File: src/rtl/mem_access_ctrl_pkg.sv
// Shared definitions for the load/store sequencer: funct3 codes, FSM states
// and the acceptance-time fault rule.
package mem_access_ctrl_pkg;

  localparam logic [2:0] F3_B  = 3'd0;
  localparam logic [2:0] F3_H  = 3'd1;
  localparam logic [2:0] F3_W  = 3'd2;
  localparam logic [2:0] F3_BU = 3'd4;
  localparam logic [2:0] F3_HU = 3'd5;

  typedef enum logic [2:0] {
    ST_IDLE  = 3'd0,
    ST_READ  = 3'd1,
    ST_CAPT  = 3'd2,
    ST_WRITE = 3'd3,
    ST_DONE  = 3'd4
  } state_t;

  // Misalignment or an encoding with no legal meaning for the direction.
  function automatic logic access_fault(input logic       we,
                                        input logic [2:0] func3,
                                        input logic [1:0] addr_lo);
    return ((func3[1:0] == 2'b01) && addr_lo[0])
         || ((func3[1:0] == 2'b10) && (addr_lo != 2'b00))
         || (we && (func3 > 3'd2))
         || (!we && ((func3 == 3'd3) || (func3 == 3'd6) || (func3 == 3'd7)));
  endfunction

endpackage

File: src/rtl/mem_access_ctrl_if.sv
// Core request/response and RAM-side signals of mem_access_ctrl.
// The slave modport is the controller; the master drives requests and RAM data.
interface mem_access_ctrl_if #(parameter int ADDR_W = 8);
  logic              iREQ;
  logic              iWE;
  logic [2:0]        iFUNC3;
  logic [31:0]       iADDR;
  logic [31:0]       iWDATA;
  logic              oREADY;
  logic              oDONE;
  logic              oFAULT;
  logic [31:0]       oRDATA;
  logic              oRAM_CE;
  logic              oRAM_RD;
  logic              oRAM_WR;
  logic [ADDR_W-1:0] oRAM_ADDR;
  logic [31:0]       iRAM_DATA;
  logic [31:0]       oRAM_DATA;

  modport slave (
    input  iREQ, iWE, iFUNC3, iADDR, iWDATA, iRAM_DATA,
    output oREADY, oDONE, oFAULT, oRDATA,
           oRAM_CE, oRAM_RD, oRAM_WR, oRAM_ADDR, oRAM_DATA
  );

  modport master (
    output iREQ, iWE, iFUNC3, iADDR, iWDATA, iRAM_DATA,
    input  oREADY, oDONE, oFAULT, oRDATA,
           oRAM_CE, oRAM_RD, oRAM_WR, oRAM_ADDR, oRAM_DATA
  );
endinterface

File: src/rtl/mem_access_ctrl_lane_align.sv
// Combinational byte-lane steering: store merge into the held RAM word and
// load lane extraction with sign/zero extension.
module mem_lane_align
  import mem_access_ctrl_pkg::*;
(
  input  logic [31:0] i_wdata,
  input  logic [31:0] i_hold,
  input  logic [31:0] i_rword,
  input  logic [1:0]  i_addr_lo,
  input  logic [2:0]  i_func3,
  output logic [31:0] o_wword,
  output logic [31:0] o_rdata
);

  logic [7:0]  w_byte;
  logic [15:0] w_half;

  assign w_byte = i_rword[{i_addr_lo, 3'b000} +: 8];
  assign w_half = i_rword[{i_addr_lo[1], 4'b0000} +: 16];

  // Store merge: only the addressed lane(s) take new data.
  always_comb begin
    o_wword = i_hold;
    case (i_func3[1:0])
      2'b00:   o_wword[{i_addr_lo, 3'b000} +: 8]     = i_wdata[7:0];
      2'b01:   o_wword[{i_addr_lo[1], 4'b0000} +: 16] = i_wdata[15:0];
      2'b10:   o_wword = i_wdata;
      default: o_wword = i_hold;
    endcase
  end

  // Load extract and extend.
  always_comb begin
    o_rdata = 32'h0000_0000;
    case (i_func3)
      F3_B:    o_rdata = {{24{w_byte[7]}}, w_byte};
      F3_H:    o_rdata = {{16{w_half[15]}}, w_half};
      F3_W:    o_rdata = i_rword;
      F3_BU:   o_rdata = {24'h00_0000, w_byte};
      F3_HU:   o_rdata = {16'h0000, w_half};
      default: o_rdata = 32'h0000_0000;
    endcase
  end

endmodule

File: src/rtl/mem_access_ctrl.sv
// Multi-cycle load/store sequencer to a single-port 32-bit RAM: single read,
// single write (SW) or read-modify-write (SB/SH), with fault detection.
module mem_access_ctrl
  import mem_access_ctrl_pkg::*;
#(
  parameter int ADDR_W = 8
) (
  input  logic               iCLK,
  input  logic               iRST,
  mem_access_ctrl_if.slave   bus
);

  state_t            r_state;
  state_t            w_next;
  logic              r_we;
  logic [2:0]        r_func3;
  logic [ADDR_W+1:0] r_addr;
  logic [31:0]       r_wdata;
  logic [31:0]       r_hold;
  logic [31:0]       r_rdata;
  logic              r_fault;

  logic              w_fault;
  logic              w_accept;
  logic [31:0]       w_wword;
  logic [31:0]       w_rdata;

  assign w_fault  = access_fault(bus.iWE, bus.iFUNC3, bus.iADDR[1:0]);
  assign w_accept = bus.iREQ && (r_state == ST_IDLE);

  mem_lane_align u_align (
    .i_wdata   (r_wdata),
    .i_hold    (r_hold),
    .i_rword   (bus.iRAM_DATA),
    .i_addr_lo (r_addr[1:0]),
    .i_func3   (r_func3),
    .o_wword   (w_wword),
    .o_rdata   (w_rdata)
  );

  // State register.
  always_ff @(posedge iCLK) begin
    if (iRST) begin
      r_state <= ST_IDLE;
    end else begin
      r_state <= w_next;
    end
  end

  // Next-state logic.
  always_comb begin
    w_next = r_state;
    case (r_state)
      ST_IDLE: begin
        if (bus.iREQ) begin
          if (w_fault) begin
            w_next = ST_DONE;
          end else if (bus.iWE && (bus.iFUNC3 == F3_W)) begin
            w_next = ST_WRITE;
          end else begin
            w_next = ST_READ;
          end
        end else begin
          w_next = ST_IDLE;
        end
      end
      ST_READ:  w_next = ST_CAPT;
      ST_CAPT: begin
        if (r_we) begin
          w_next = ST_WRITE;
        end else begin
          w_next = ST_DONE;
        end
      end
      ST_WRITE: w_next = ST_DONE;
      ST_DONE:  w_next = ST_IDLE;
      default:  w_next = ST_IDLE;
    endcase
  end

  // Request latches, RMW hold word and load result.
  always_ff @(posedge iCLK) begin
    if (iRST) begin
      r_we    <= 1'b0;
      r_func3 <= 3'd0;
      r_addr  <= '0;
      r_wdata <= 32'h0000_0000;
      r_hold  <= 32'h0000_0000;
      r_rdata <= 32'h0000_0000;
      r_fault <= 1'b0;
    end else if (w_accept) begin
      r_we    <= bus.iWE;
      r_func3 <= bus.iFUNC3;
      r_addr  <= bus.iADDR[ADDR_W+1:0];
      r_wdata <= bus.iWDATA;
      r_fault <= w_fault;
    end else if (r_state == ST_CAPT) begin
      r_hold <= bus.iRAM_DATA;
      // Loads leave CAPT straight into DONE, so the result lands on DONE entry.
      if (!r_we) begin
        r_rdata <= w_rdata;
      end
    end
  end

  // Status and RAM strobe decode from the current state.
  always_comb begin
    bus.oREADY    = (r_state == ST_IDLE);
    bus.oDONE     = (r_state == ST_DONE);
    bus.oFAULT    = (r_state == ST_DONE) && r_fault;
    bus.oRDATA    = r_rdata;
    bus.oRAM_CE   = 1'b0;
    bus.oRAM_RD   = 1'b0;
    bus.oRAM_WR   = 1'b0;
    bus.oRAM_ADDR = '0;
    bus.oRAM_DATA = 32'h0000_0000;
    case (r_state)
      ST_READ: begin
        bus.oRAM_CE   = 1'b1;
        bus.oRAM_RD   = 1'b1;
        bus.oRAM_ADDR = r_addr[ADDR_W+1:2];
      end
      ST_WRITE: begin
        bus.oRAM_CE   = 1'b1;
        bus.oRAM_WR   = 1'b1;
        bus.oRAM_ADDR = r_addr[ADDR_W+1:2];
        bus.oRAM_DATA = w_wword;
      end
      default: begin
        bus.oRAM_CE = 1'b0;
      end
    endcase
  end

endmodule

File: src/flat_wrapper.sv
// flat-port wrapper written by rule: the top's interface ports become plain ports
module mem_access_ctrl_flat import mem_access_ctrl_pkg::*;
#(
  parameter int ADDR_W = 8
)
  (iCLK, iRST, bus_iREQ, bus_iWE, bus_iFUNC3, bus_iADDR, bus_iWDATA, bus_iRAM_DATA, bus_oREADY, bus_oDONE, bus_oFAULT, bus_oRDATA, bus_oRAM_CE, bus_oRAM_RD, bus_oRAM_WR, bus_oRAM_ADDR, bus_oRAM_DATA);
  mem_access_ctrl_if #(.ADDR_W(ADDR_W)) bus_i ();
  input  logic iCLK;
  input  logic iRST;
  input wire logic [$bits(bus_i.iREQ)-1:0] bus_iREQ;
  input wire logic [$bits(bus_i.iWE)-1:0] bus_iWE;
  input wire logic [$bits(bus_i.iFUNC3)-1:0] bus_iFUNC3;
  input wire logic [$bits(bus_i.iADDR)-1:0] bus_iADDR;
  input wire logic [$bits(bus_i.iWDATA)-1:0] bus_iWDATA;
  input wire logic [$bits(bus_i.iRAM_DATA)-1:0] bus_iRAM_DATA;
  output wire logic [$bits(bus_i.oREADY)-1:0] bus_oREADY;
  output wire logic [$bits(bus_i.oDONE)-1:0] bus_oDONE;
  output wire logic [$bits(bus_i.oFAULT)-1:0] bus_oFAULT;
  output wire logic [$bits(bus_i.oRDATA)-1:0] bus_oRDATA;
  output wire logic [$bits(bus_i.oRAM_CE)-1:0] bus_oRAM_CE;
  output wire logic [$bits(bus_i.oRAM_RD)-1:0] bus_oRAM_RD;
  output wire logic [$bits(bus_i.oRAM_WR)-1:0] bus_oRAM_WR;
  output wire logic [$bits(bus_i.oRAM_ADDR)-1:0] bus_oRAM_ADDR;
  output wire logic [$bits(bus_i.oRAM_DATA)-1:0] bus_oRAM_DATA;
  assign bus_i.iREQ = bus_iREQ;
  assign bus_i.iWE = bus_iWE;
  assign bus_i.iFUNC3 = bus_iFUNC3;
  assign bus_i.iADDR = bus_iADDR;
  assign bus_i.iWDATA = bus_iWDATA;
  assign bus_i.iRAM_DATA = bus_iRAM_DATA;
  assign bus_oREADY = bus_i.oREADY;
  assign bus_oDONE = bus_i.oDONE;
  assign bus_oFAULT = bus_i.oFAULT;
  assign bus_oRDATA = bus_i.oRDATA;
  assign bus_oRAM_CE = bus_i.oRAM_CE;
  assign bus_oRAM_RD = bus_i.oRAM_RD;
  assign bus_oRAM_WR = bus_i.oRAM_WR;
  assign bus_oRAM_ADDR = bus_i.oRAM_ADDR;
  assign bus_oRAM_DATA = bus_i.oRAM_DATA;
  mem_access_ctrl #(.ADDR_W(ADDR_W)) u_core (.iCLK(iCLK), .iRST(iRST), .bus(bus_i));
endmodule
File: config.mk
export PLATFORM = asap7
export DESIGN_NAME = mem_access_ctrl_flat
export DESIGN_NICKNAME = d
export VERILOG_FILES = /design/src/rtl/mem_access_ctrl_pkg.sv /design/src/rtl/mem_access_ctrl_if.sv /design/src/rtl/mem_access_ctrl_lane_align.sv /design/src/rtl/mem_access_ctrl.sv /design/src/flat_wrapper.sv
export SDC_FILE = /design/constraint.sdc
export NUM_CORES = 1
export LEC_CHECK = 0
export ABC_AREA = 0
export BUFFER_PORTS_ARGS = -buffer_cell BUFx4_ASAP7_75t_R
export CAP_MARGIN = 0
export CORE_MARGIN = 2
export CORE_UTILIZATION = 55
export CORNER = BC
export DETAILED_ROUTE_END_ITERATION = 10
export PLACE_DENSITY = 0.82
export SLEW_MARGIN = 20
export SYNTH_ARGS = -nofsm -noshare
export SYNTH_HDL_FRONTEND = slang
export SYNTH_HIERARCHICAL = 1
export SYNTH_MINIMUM_KEEP_SIZE = 0
export SYNTH_SLANG_ARGS = --single-unit
File: constraint.sdc
# times in ps, capacitances in fF
create_clock -name iCLK -period 570 [get_ports iCLK]
set_clock_uncertainty 15 [all_clocks]
set_input_delay 57 -clock iCLK [delete_from_list [all_inputs] [get_ports iCLK]]
set_output_delay 57 -clock iCLK [all_outputs]
set_load 0.5 [all_outputs]
==> run summary, run 1 <==
Mapped Nets: 868
Post-DP Area: 107.4 µm²
post-route total power: 925.5 µW
Hold WC Path Type: in2reg
first-pass GRT wire length: 3.712 mm
CTS tree: built
CP delay by family, top: simple AND/OR/NAND/NOR gates
Worst-Skew Late Latency: 61 ps
Req. time, crit path: 498 ps
status: finished, final reports clean
Slew headroom: 0.2613
RSZ-0062 raised after global routing: false
critical path endpoint category: output pin
crit path DAT: 384 ps
largest family of logic cells by synthesized area: compound AO/OA/AOI/OAI gates
hold_buf cts: 0
die area: 292.0 µm²
peak per-stage delay on the critical path: 97 ps
setup bufs post-CTS: 0
post-synthesis adder-cell area fraction: 0
Starting Density: 0.5704
Final nets: 977
WHS Endpoint: u_core/r_wdata[5]$_SDFFE_PP0P_
CTS Buf Count: 17
die width: 17.09 µm
Sw Ratio: 0.2536
VDD IR max: 2.540 mV
Post-Route Utilization: 0.6824
vias per cell: 7.962
Chip Height: 17.09 µm
period utilization: 0.7999
Syn Area/Cell: 0.1231 µm²
internal power: 690.7 µW
worst reg2reg setup slack: 198 ps
Hold Crit Start: bus_iWDATA[5]
grt M2 use: 0.2015
H-Tree Level Count: 4
final WL: 2.462 mm
share of power burned in combinational logic: 0.228
compound-gate portion of the synthesized area: 0.3030
Post-Syn Area: 94.20 µm²
Final ANT Viol Nets: 0
Synth-to-Final Area Change: 19.64%
simple-gate portion of the synthesized area: 0.2094
slowest CP cell: DFFHQNx1
CP Class: reg2out
Net Sw Power: 234.7 µW
Leak: 74.32 nW
DR iter-0 viols: 371
clock network fraction of design power: 0.401
via count: 7795
Final TNS setup: 0 ps
r2r endpoint: u_core/bus.oRDATA[2]$_SDFFE_PP0P_
WL/cell: 2.515 µm
register area share after synthesis: 0.3529
Netlist cell types: 32
# placed instances: 949
sequential share of power: 0.370
post-layout minimum cycle time: 456.0 ps
post-CTS sizing: 0
vias in the first global route: 7092
worst-path cell chain: INVx1, AND3x1, AND2x2, BUFx4
Clock Sinks: 114
largest net degree at the start of global routing: 82
Min-Delay Path Depth: 2
DR pass1 iterations: 4
core footprint: 165.1 µm²
Remaining DRCs: 0
diode count: 0
CP Buf/Inv Count: 2
share of cells above drive strength 1: 0.4927
WHS: 5.726 ps
Ys Warns: 34
Crit Path Max Fanout: 38
routability cong.: 0.6096
GRT busiest layer: M3
Startpoint Class: flip-flop
Final Hold Fails: 0
worst-case reg-to-reg path depth: 3
dpl ws: 184.2 ps
All-Layer GR Usage: 0.1006
DP HPWL: 1.851 mm
final worst slack: 114.0 ps
Cells after Synth: 765
I/O pin count: 181
# rows: 47
clock slew at reported path FFs: 10 ps
port bufs: 158
fmax: 2193 MHz
Yosys reg bits: 114
XOR/XNOR Fraction of Synth Area: 0
Final Non-Filler Cells: 979
maximum clock path buffer count: 2
max-slew violation count: 0
CTS Root Cell: BUFx4
Setup violations, final: 0
Tightest Pin Transition: 236.4 ps
total gr overflow: 0
RR Startpoint: u_core/r_state[0]$_SDFF_PP0_
GR M4 Demand/Resource: 0.04070
Pwr per Cell Area: 8212 nW/µm²
Max-cap violations: 0
design area: 112.7 µm²
M3 Usage GRT: 0.2049
[Yosys cell counts]
| cell type | number | share of area |
|---|---|---|
| NAND2x2 | 1 | 0.0015 |
| AO21x1 | 21 | 0.020 |
| AO22x2 | 1 | 0.0015 |
| AO21x2 | 1 | 0.0011 |
| BUFx3 | 8 | 0.0074 |
| AND4x2 | 1 | 0.0012 |
| DFFHQNx1 | 114 | 0.35 |
| OAI21x1 | 2 | 0.0025 |
| OR3x1 | 32 | 0.030 |
| OR2x2 | 47 | 0.044 |
| OA21x2 | 22 | 0.024 |
| AND3x1 | 33 | 0.031 |
| AND5x2 | 1 | 0.0031 |
| NAND2x1 | 6 | 0.0056 |
| AND2x4 | 3 | 0.0046 |
| NOR2x1 | 4 | 0.0037 |
| AND2x2 | 46 | 0.043 |
| INVx1 | 151 | 0.070 |
| OA31x2 | 1 | 0.0023 |
| BUFx12f | 1 | 0.0028 |
| OR4x1 | 2 | 0.0022 |
| AND5x1 | 32 | 0.040 |
| AOI211x1 | 32 | 0.059 |
| AO221x1 | 9 | 0.014 |
| AO222x2 | 31 | 0.058 |
| INVx2 | 1 | 0.00062 |
| BUFx2 | 56 | 0.043 |
| AND3x2 | 1 | 0.0011 |
| BUFx6f | 6 | 0.0093 |
| AO32x1 | 11 | 0.014 |
| INVx5 | 1 | 0.0011 |
| OA211x2 | 87 | 0.11 |
[power groups by stage]
stage                     combinational (mW)  sequential [mW]  clock (mW)
after floorplan                        0.178            0.345           0
after global placement                 0.206            0.350           0
after detailed placement               0.208            0.351           0
after CTS                              0.209            0.343       0.373
after global routing                   0.219            0.343       0.384
final                                  0.211            0.343       0.371
[routing by layer]
| metal | routed length, µm | share of wire | vias to the layer above |
|---|---|---|---|
| M7 | 0 | 0 | - |
| M6 | 0 | 0 | 0 |
| M5 | 158 | 0.064 | 0 |
| M4 | 352 | 0.14 | 140 |
| M3 | 1189 | 0.48 | 770 |
| M2 | 762 | 0.31 | 3944 |
| M1 | - | - | 2941 |
[sequential cells by signal, indices dropped and copies added (netlist names)]
register / cells
u_core/bus.oRDATA: 32
u_core/r_hold: 32
u_core/r_wdata: 32
u_core/r_addr: 10
u_core/r_func3: 3
u_core/r_state: 3
u_core/r_fault: 1
u_core/r_we: 1
[layout by cell type (no fill, tap or decap), drive strengths merged]
cell type	n
AND2	49
AND3	34
AND4	1
AND5	33
AO21	22
AO22	1
AO221	9
AO222	31
AO32	11
AOI211	32
BUF	190
DFFHQN	114
INV	154
NAND2	7
NOR2	4
OA21	22
OA211	87
OA31	1
OAI21	2
OR2	47
OR3	32
OR4	2
[kinds of logic after synthesis]
| family | after synthesis |
|---|---|
| AO/OA/AOI/OAI | 218 |
| buffers and inverters | 224 |
| flip-flops | 114 |
| AND/OR/NAND/NOR | 209 |
[final cells by class]
class                           instances  area, µm²
Timing Repair Buffer                  161      16.39
Tap cell                               94      2.741
Sequential cell                       114      33.24
Clock buffer                           29      5.220
Multi-Input combinational cell        427      48.27
Fill cell                             852      52.44
Inverter                              153      6.765
Clock inverter                          1    0.07290
[worst max-delay path by stage]
stage | startpoint | end | cells after the start
after floorplan | u_core/r_func3[1]$_SDFFE_PP0P_ | bus_oRAM_DATA[21] | 7
after global placement | u_core/r_state[0]$_SDFF_PP0_ | bus_oRAM_DATA[5] | 4
after detailed placement | u_core/r_state[0]$_SDFF_PP0_ | bus_oRAM_DATA[3] | 4
after CTS | u_core/r_state[0]$_SDFF_PP0_ | bus_oRAM_DATA[3] | 4
after global routing | u_core/r_state[0]$_SDFF_PP0_ | bus_oRAM_DATA[1] | 4
final | u_core/r_state[0]$_SDFF_PP0_ | bus_oRAM_DATA[4] | 4
Power figures use the tool's default switching activity.
==> run 2: changes to the inputs <==
--- a/config.mk
+++ b/config.mk
@@ -5,14 +5,14 @@
 export SDC_FILE = /design/constraint.sdc
 export NUM_CORES = 1
 export LEC_CHECK = 0
-export ABC_AREA = 0
+export ABC_AREA = 1
 export BUFFER_PORTS_ARGS = -buffer_cell BUFx4_ASAP7_75t_R
 export CAP_MARGIN = 0
 export CORE_MARGIN = 2
-export CORE_UTILIZATION = 55
+export CORE_UTILIZATION = 51
 export CORNER = BC
 export DETAILED_ROUTE_END_ITERATION = 10
-export PLACE_DENSITY = 0.82
+export PLACE_DENSITY = 0.79
 export SLEW_MARGIN = 20
 export SYNTH_ARGS = -nofsm -noshare
 export SYNTH_HDL_FRONTEND = slang
==> constraint.sdc (replaced) <==
# times in ps, capacitances in fF
create_clock -name iCLK -period 395 [get_ports iCLK]
set_clock_uncertainty 15 [all_clocks]
set_input_delay 39.5 -clock iCLK [delete_from_list [all_inputs] [get_ports iCLK]]
set_output_delay 39.5 -clock iCLK [all_outputs]
set_load 0.5 [all_outputs]
==> run summary, run 2 <==
status: finished, final reports clean
Post-DP Area: 128.5 µm² (+20%)
Remaining DRCs: 0 (unchanged)
VDD IR max: 4.209 mV (+66%)
period utilization: 0.9256
Hold WC Path Type: in2reg
fmax: 2735 MHz
DR pass1 iterations: 4 (unchanged)
Slew headroom: 0.3169 (+0.05562)
CP Class: reg2out
Final nets: 1346 (+38%)
diode count: 0 (unchanged)
CTS tree: built
Chip Height: 18.95 µm (+11%)
Worst-Skew Late Latency: 62 ps (about the same)
routability cong.: 0.5895 (-3.3%)
area leader, netlist: DFFHQNx1
# fillers: 1048 (+23%)
I/O pin count: 181 (unchanged)
max-slew violation count: 0 (unchanged)
final worst slack: 29.40 ps (-84.63 ps)
vias in the first global route: 8683 (+22%)
Pwr per Cell Area: 10880 nW/µm² (+32%)
Startpoint Class: flip-flop
dpl ws: 73.66 ps (-110.6 ps)
top post-synthesis cells by area: DFFHQNx1, AOI21x1, OAI21x1, OA21x2, NAND2x1
maximum clock path buffer count: 2 (unchanged)
first-pass GRT wire length: 4.540 mm (+22%)
Post-synth top cells: INVx1, AOI21x1, DFFHQNx1, OAI21x1, NAND2x1
die area: 359.1 µm² (+23%)
core footprint: 216.5 µm² (+31%)
RSZ-0062 raised after global routing: false
final WL: 2.904 mm (+18%)
port bufs: 158 (unchanged)
Final TNS setup: 0 ps (unchanged)
Syn Area/Cell: 0.1205 µm² (-2.1%)
CTS Buf Count: 17 (unchanged)
Setup violations, final: 0 (unchanged)
WL/cell: 2.129 µm (-15%)
# placed instances: 1162 (+22%)
Final ANT Viol Nets: 0 (unchanged)
DP HPWL: 2.159 mm (+17%)
post-synth top area share: 0.2916 (-0.06129)
Ys Warns: 34 (unchanged)
Synth-to-Final Area Change: 29.77%
largest net degree at the start of global routing: 65 (-21%)
via count: 9257 (+19%)
Req. time, crit path: 341 ps (-157 ps)
most frequent cells in the layout: BUFx2, BUFx4, INVx1, AOI21x1, DFFHQNx1
All-Layer GR Usage: 0.09704 (-0.003566)
post-layout minimum cycle time: 365.6 ps
critical path endpoint category: output pin
# rows: 54 (+15%)
CTS Root Cell: BUFx4
Post-Syn Area: 114.0 µm² (+21%)
Netlist cell types: 25 (-22%)
Tightest Pin Transition: 218.6 ps (-17.80 ps)
Cells after Synth: 946 (+24%)
ys async rst share: 0 (unchanged)
Final Hold Fails: 0 (unchanged)
register area share after synthesis: 0.2916 (-0.06129)
total gr overflow: 0 (unchanged)
most common cell after layout, fill and taps aside: BUFx2
die width: 18.95 µm (+11%)
H-Tree Level Count: 4 (unchanged)
most common cell in the netlist: INVx1
vias per cell: 6.787 (-15%)
Final Non-Filler Cells: 1364 (+39%)
Clock Sinks: 114 (unchanged)
Leak: 96.01 nW (+29%)
Max-cap violations: 0 (unchanged)
Yosys reg bits: 114 (unchanged)
multi-input combinational cell area: 67.45 µm² (+40%)
crit path DAT: 311 ps (-73 ps)
Register Area: 33.24 µm² (unchanged)
clock slew at reported path FFs: 11 ps (about the same)
Crit Path Max Fanout: 11 (-71%)
Synth Flop Type: DFFHQNx1
DR iter-0 viols: 187 (-50%)
Post-Route Utilization: 0.6833 (+0.0008600)
Starting Density: 0.5265 (-0.04387)
design area: 147.9 µm² (+31%)
Mapped Nets: 1049 (+21%)
share of cells above drive strength 1: 0.4037 (-0.08899)
run 2: per-stage QoR:
stage	power, mW	hold WS (ps)
2_1_floorplan	0.8164	20.10
3_5_place_dp	0.8749	21.16
6_report	1.609	6.465
3_3_place_gp	0.8722	20.86
5_1_grt	1.643	3.967
4_1_cts	1.604	4.128
run 2: final timing paths:
check,start,endpoint,slack (ps),cells after the start
max,u_core/r_func3[0]$_SDFFE_PP0P_,bus_oRAM_DATA[3],29,7
min,bus_iWDATA[2],u_core/r_wdata[2]$_SDFFE_PP0P_,6,5
max reg2reg,u_core/r_addr[1]$_SDFFE_PP0P_,u_core/bus.oRDATA[10]$_SDFFE_PP0P_,89,10
min reg2reg,u_core/r_addr[1]$_SDFFE_PP0P_,u_core/r_addr[1]$_SDFFE_PP0P_,21,1
run 2: repair_timing:
item / 4_1_cts / 5_1_grt
hold buffers: 167 / 0
resized for setup: 0 / 0
setup buffers: 0 / 3
endpoints found under the hold margin: 92 / 0
setup endpoints to repair: 0 / 15
run 2: worst max-delay path, cell delays in order (launching register included):
cell,delay [ps]
DFFHQNx1,39
INVx1,39
NOR2x2,43
NAND3x2,42
AND2x2,38
OAI21x1,9
AND3x1,13
BUFx4,18
run 2: area by class of cell:
class	instances	share of cell area
Clock inverter	5	0.002759
Sequential cell	114	0.2247
Tap cell	108	0.02129
Multi-Input combinational cell	617	0.4559
Timing Repair Buffer	347	0.2055
Clock buffer	27	0.04494
Inverter	146	0.04494
run 2: where the power goes:
part | internal (mW) | switching [mW] | total, mW | leakage, nW
Clock | 0.491 | 0.210 | 0.701 | 6.83
Sequential | 0.471 | 0.0188 | 0.490 | 18.6
Combinational | 0.166 | 0.252 | 0.418 | 70.6
run 2: cell families after synthesis:
family | count (synthesis) | synth area share
AOI/OAI and AO/OA | 339 | 0.3408
buffers and inverters | 215 | 0.1173
DFF | 114 | 0.2916
and+or+nand+nor | 278 | 0.2503
run 2: layer usage:
metal  wire length [µm]  vias up  GRT usage
M4                  320      133    0.03690
M3                 1406      602     0.1917
M1                    -     3693          -
M7                    0        -          0
M6                    0        0          0
M2                 1020     4827     0.2085
M5                  155        2    0.03649
==> run 3: changes to the inputs <==
--- a/config.mk
+++ b/config.mk
@@ -6,13 +6,14 @@
 export NUM_CORES = 1
 export LEC_CHECK = 0
 export ABC_AREA = 1
-export BUFFER_PORTS_ARGS = -buffer_cell BUFx4_ASAP7_75t_R
 export CAP_MARGIN = 0
 export CORE_MARGIN = 2
-export CORE_UTILIZATION = 51
+export CORE_UTILIZATION = 55
 export CORNER = BC
 export DETAILED_ROUTE_END_ITERATION = 10
-export PLACE_DENSITY = 0.79
+export DONT_BUFFER_PORTS = 1
+export GPL_TIMING_DRIVEN = 0
+export PLACE_DENSITY = 0.76
 export SLEW_MARGIN = 20
 export SYNTH_ARGS = -nofsm -noshare
 export SYNTH_HDL_FRONTEND = slang
==> run summary, run 3 (synthesized netlist as in run 2, its figures left out) <==
Final ANT Viol Nets: 0 (unchanged)
share of cells above drive strength 1: 0.3958 (-0.007846)
multi-input combinational cell area: 67.39 µm² (about the same)
diode count: 0 (unchanged)
VDD IR max: 3.995 mV (-5.1%)
Final Non-Filler Cells: 1347 (-1.2%)
critical path endpoint category: output pin
most common cell after layout, fill and taps aside: BUFx2
CTS Buf Count: 17 (unchanged)
Post-DP Area: 117.0 µm² (-8.9%)
vias per cell: 7.031 (+3.6%)
Crit Path Max Fanout: 10 (-1)
CP Class: reg2out
DR iter-0 viols: 101 (-46%)
first-pass GRT wire length: 4.705 mm (+3.6%)
DP HPWL: 2.341 mm (+8.4%)
Register Area: 33.24 µm² (unchanged)
Hold WC Path Type: in2reg
Startpoint Class: flip-flop
Req. time, crit path: 341 ps (about the same)
final WL: 3.202 mm (+10%)
via count: 9471 (+2.3%)
Clock Sinks: 114 (unchanged)
# placed instances: 1050 (-9.6%)
Remaining DRCs: 0 (unchanged)
Starting Density: 0.5674 (+0.04089)
Final TNS setup: 0 ps (unchanged)
Chip Height: 18.40 µm (-2.9%)
post-layout minimum cycle time: 324.1 ps (-41.49 ps)
Worst-Skew Late Latency: 61 ps (about the same)
crit path DAT: 270 ps (-41 ps)
most frequent cells in the layout: BUFx2, INVx1, AOI21x1, DFFHQNx1, OAI21x1
RSZ-0062 raised after global routing: false
core footprint: 200.9 µm² (-7.2%)
die width: 18.40 µm (-2.9%)
# rows: 52 (-3.7%)
post-CTS sizing: 0 (unchanged)
WHS: 1.270 ps (-5.196 ps)
status: finished, final reports clean
RR Startpoint: u_core/r_func3[1]$_SDFFE_PP0P_
die area: 338.5 µm² (-5.8%)
CTS tree: built
Hold Crit Start: bus_iWDATA[17]
All-Layer GR Usage: 0.1096 (+0.01253)
period utilization: 0.8205 (-0.1050)
final worst slack: 70.89 ps (+41.49 ps)
Final nets: 1335 (-0.82%)
total gr overflow: 0 (unchanged)
# fillers: 1015 (-3.1%)
clock slew at reported path FFs: 11 ps (about the same)
max-slew violation count: 0 (unchanged)
Synth-to-Final Area Change: 25.03%
fmax: 3085 MHz (+13%)
Pwr per Cell Area: 10770 nW/µm² (-0.95%)
H-Tree Level Count: 4 (unchanged)
Slew headroom: 0.7416 (+0.4247)
Leak: 90.67 nW (-5.6%)
Tightest Pin Transition: 82.68 ps (-135.9 ps)
design area: 142.5 µm² (-3.7%)
CTS Root Cell: BUFx4
dpl ws: 142.5 ps (+68.87 ps)
Max-cap violations: 0 (unchanged)
port bufs: 0 (-100%)
maximum clock path buffer count: 2 (unchanged)
Worst Setup SP: u_core/r_addr[1]$_SDFFE_PP0P_
Setup violations, final: 0 (unchanged)
Final Hold Fails: 0 (unchanged)
I/O pin count: 181 (unchanged)
WL/cell: 2.377 µm (+12%)
DR pass1 iterations: 4 (unchanged)
routability cong.: 0.5995 (+1.7%)
vias in the first global route: 8491 (-2.2%)
largest net degree at the start of global routing: 17 (-74%)
run 3: cell count changes in the layout (fill, tap and decap cells not counted), sizes merged:
cell,previous run,this run
BUF,374,363
INV,151,149
run 3: report_power, final:
group / internal [mW] / total, mW / switching, mW
clock network: 0.414 / 0.613 / 0.199
logic: 0.168 / 0.432 / 0.264
registers: 0.472 / 0.490 / 0.0188
total: 1.05 / 1.54 / 0.482
run 3: final cells by class:
cell class / count / area share
Clock inverter: 3 / 0.001944
Clock buffer: 27 / 0.04041
Buffer: 69 / 0.04736
Multi-Input combinational cell: 617 / 0.4728
Sequential cell: 114 / 0.2332
Tap cell: 104 / 0.02128
Timing Repair Buffer: 267 / 0.1366
Inverter: 146 / 0.04644
run 3: layer usage:
layer	share of wire	track usage	wire length, µm
M6	0	0	0
M2	0.35	0.2418	1130
M7	0	0	0
M4	0.13	0.04445	403
M3	0.48	0.2169	1540
M5	0.040	0.02972	128
run 3: metrics by stage:
stage               total power, mW  utilization
finish                        1.536       0.7094
detailed placement           0.8523       0.5825
global placement             0.8497       0.5825
CTS                           1.519       0.6913
global route                  1.568       0.7094
floorplan                    0.8164            -
run 3: critical path: stages, from the launching register on:
cell and delay [ps]:
DFFHQNx1 41, INVx1 10, BUFx6f 16, INVx3 12, BUFx6f 19, OA21x2 27
BUFx3 27, NAND2x1 12, NAND3x1 14, AND3x1 20
run 3: what timing repair did:
action | 4_1_cts | 5_1_grt
endpoints found under the hold margin | 113 | 43
setup buffers | 0 | 0
hold buffers | 217 | 50
run 3: final timing paths:
| path | to | slack, ps | cells past startpoint |
|---|---|---|---|
| worst min register to register | u_core/bus.oRDATA[20]$_SDFFE_PP0P_ | 21 | 1 |
| worst max-delay path | bus_oRAM_DATA[22] | 71 | 9 |
| worst max register to register | u_core/bus.oRDATA[25]$_SDFFE_PP0P_ | 160 | 9 |
| worst min-delay path | u_core/r_wdata[17]$_SDFFE_PP0P_ | 1 | 5 |
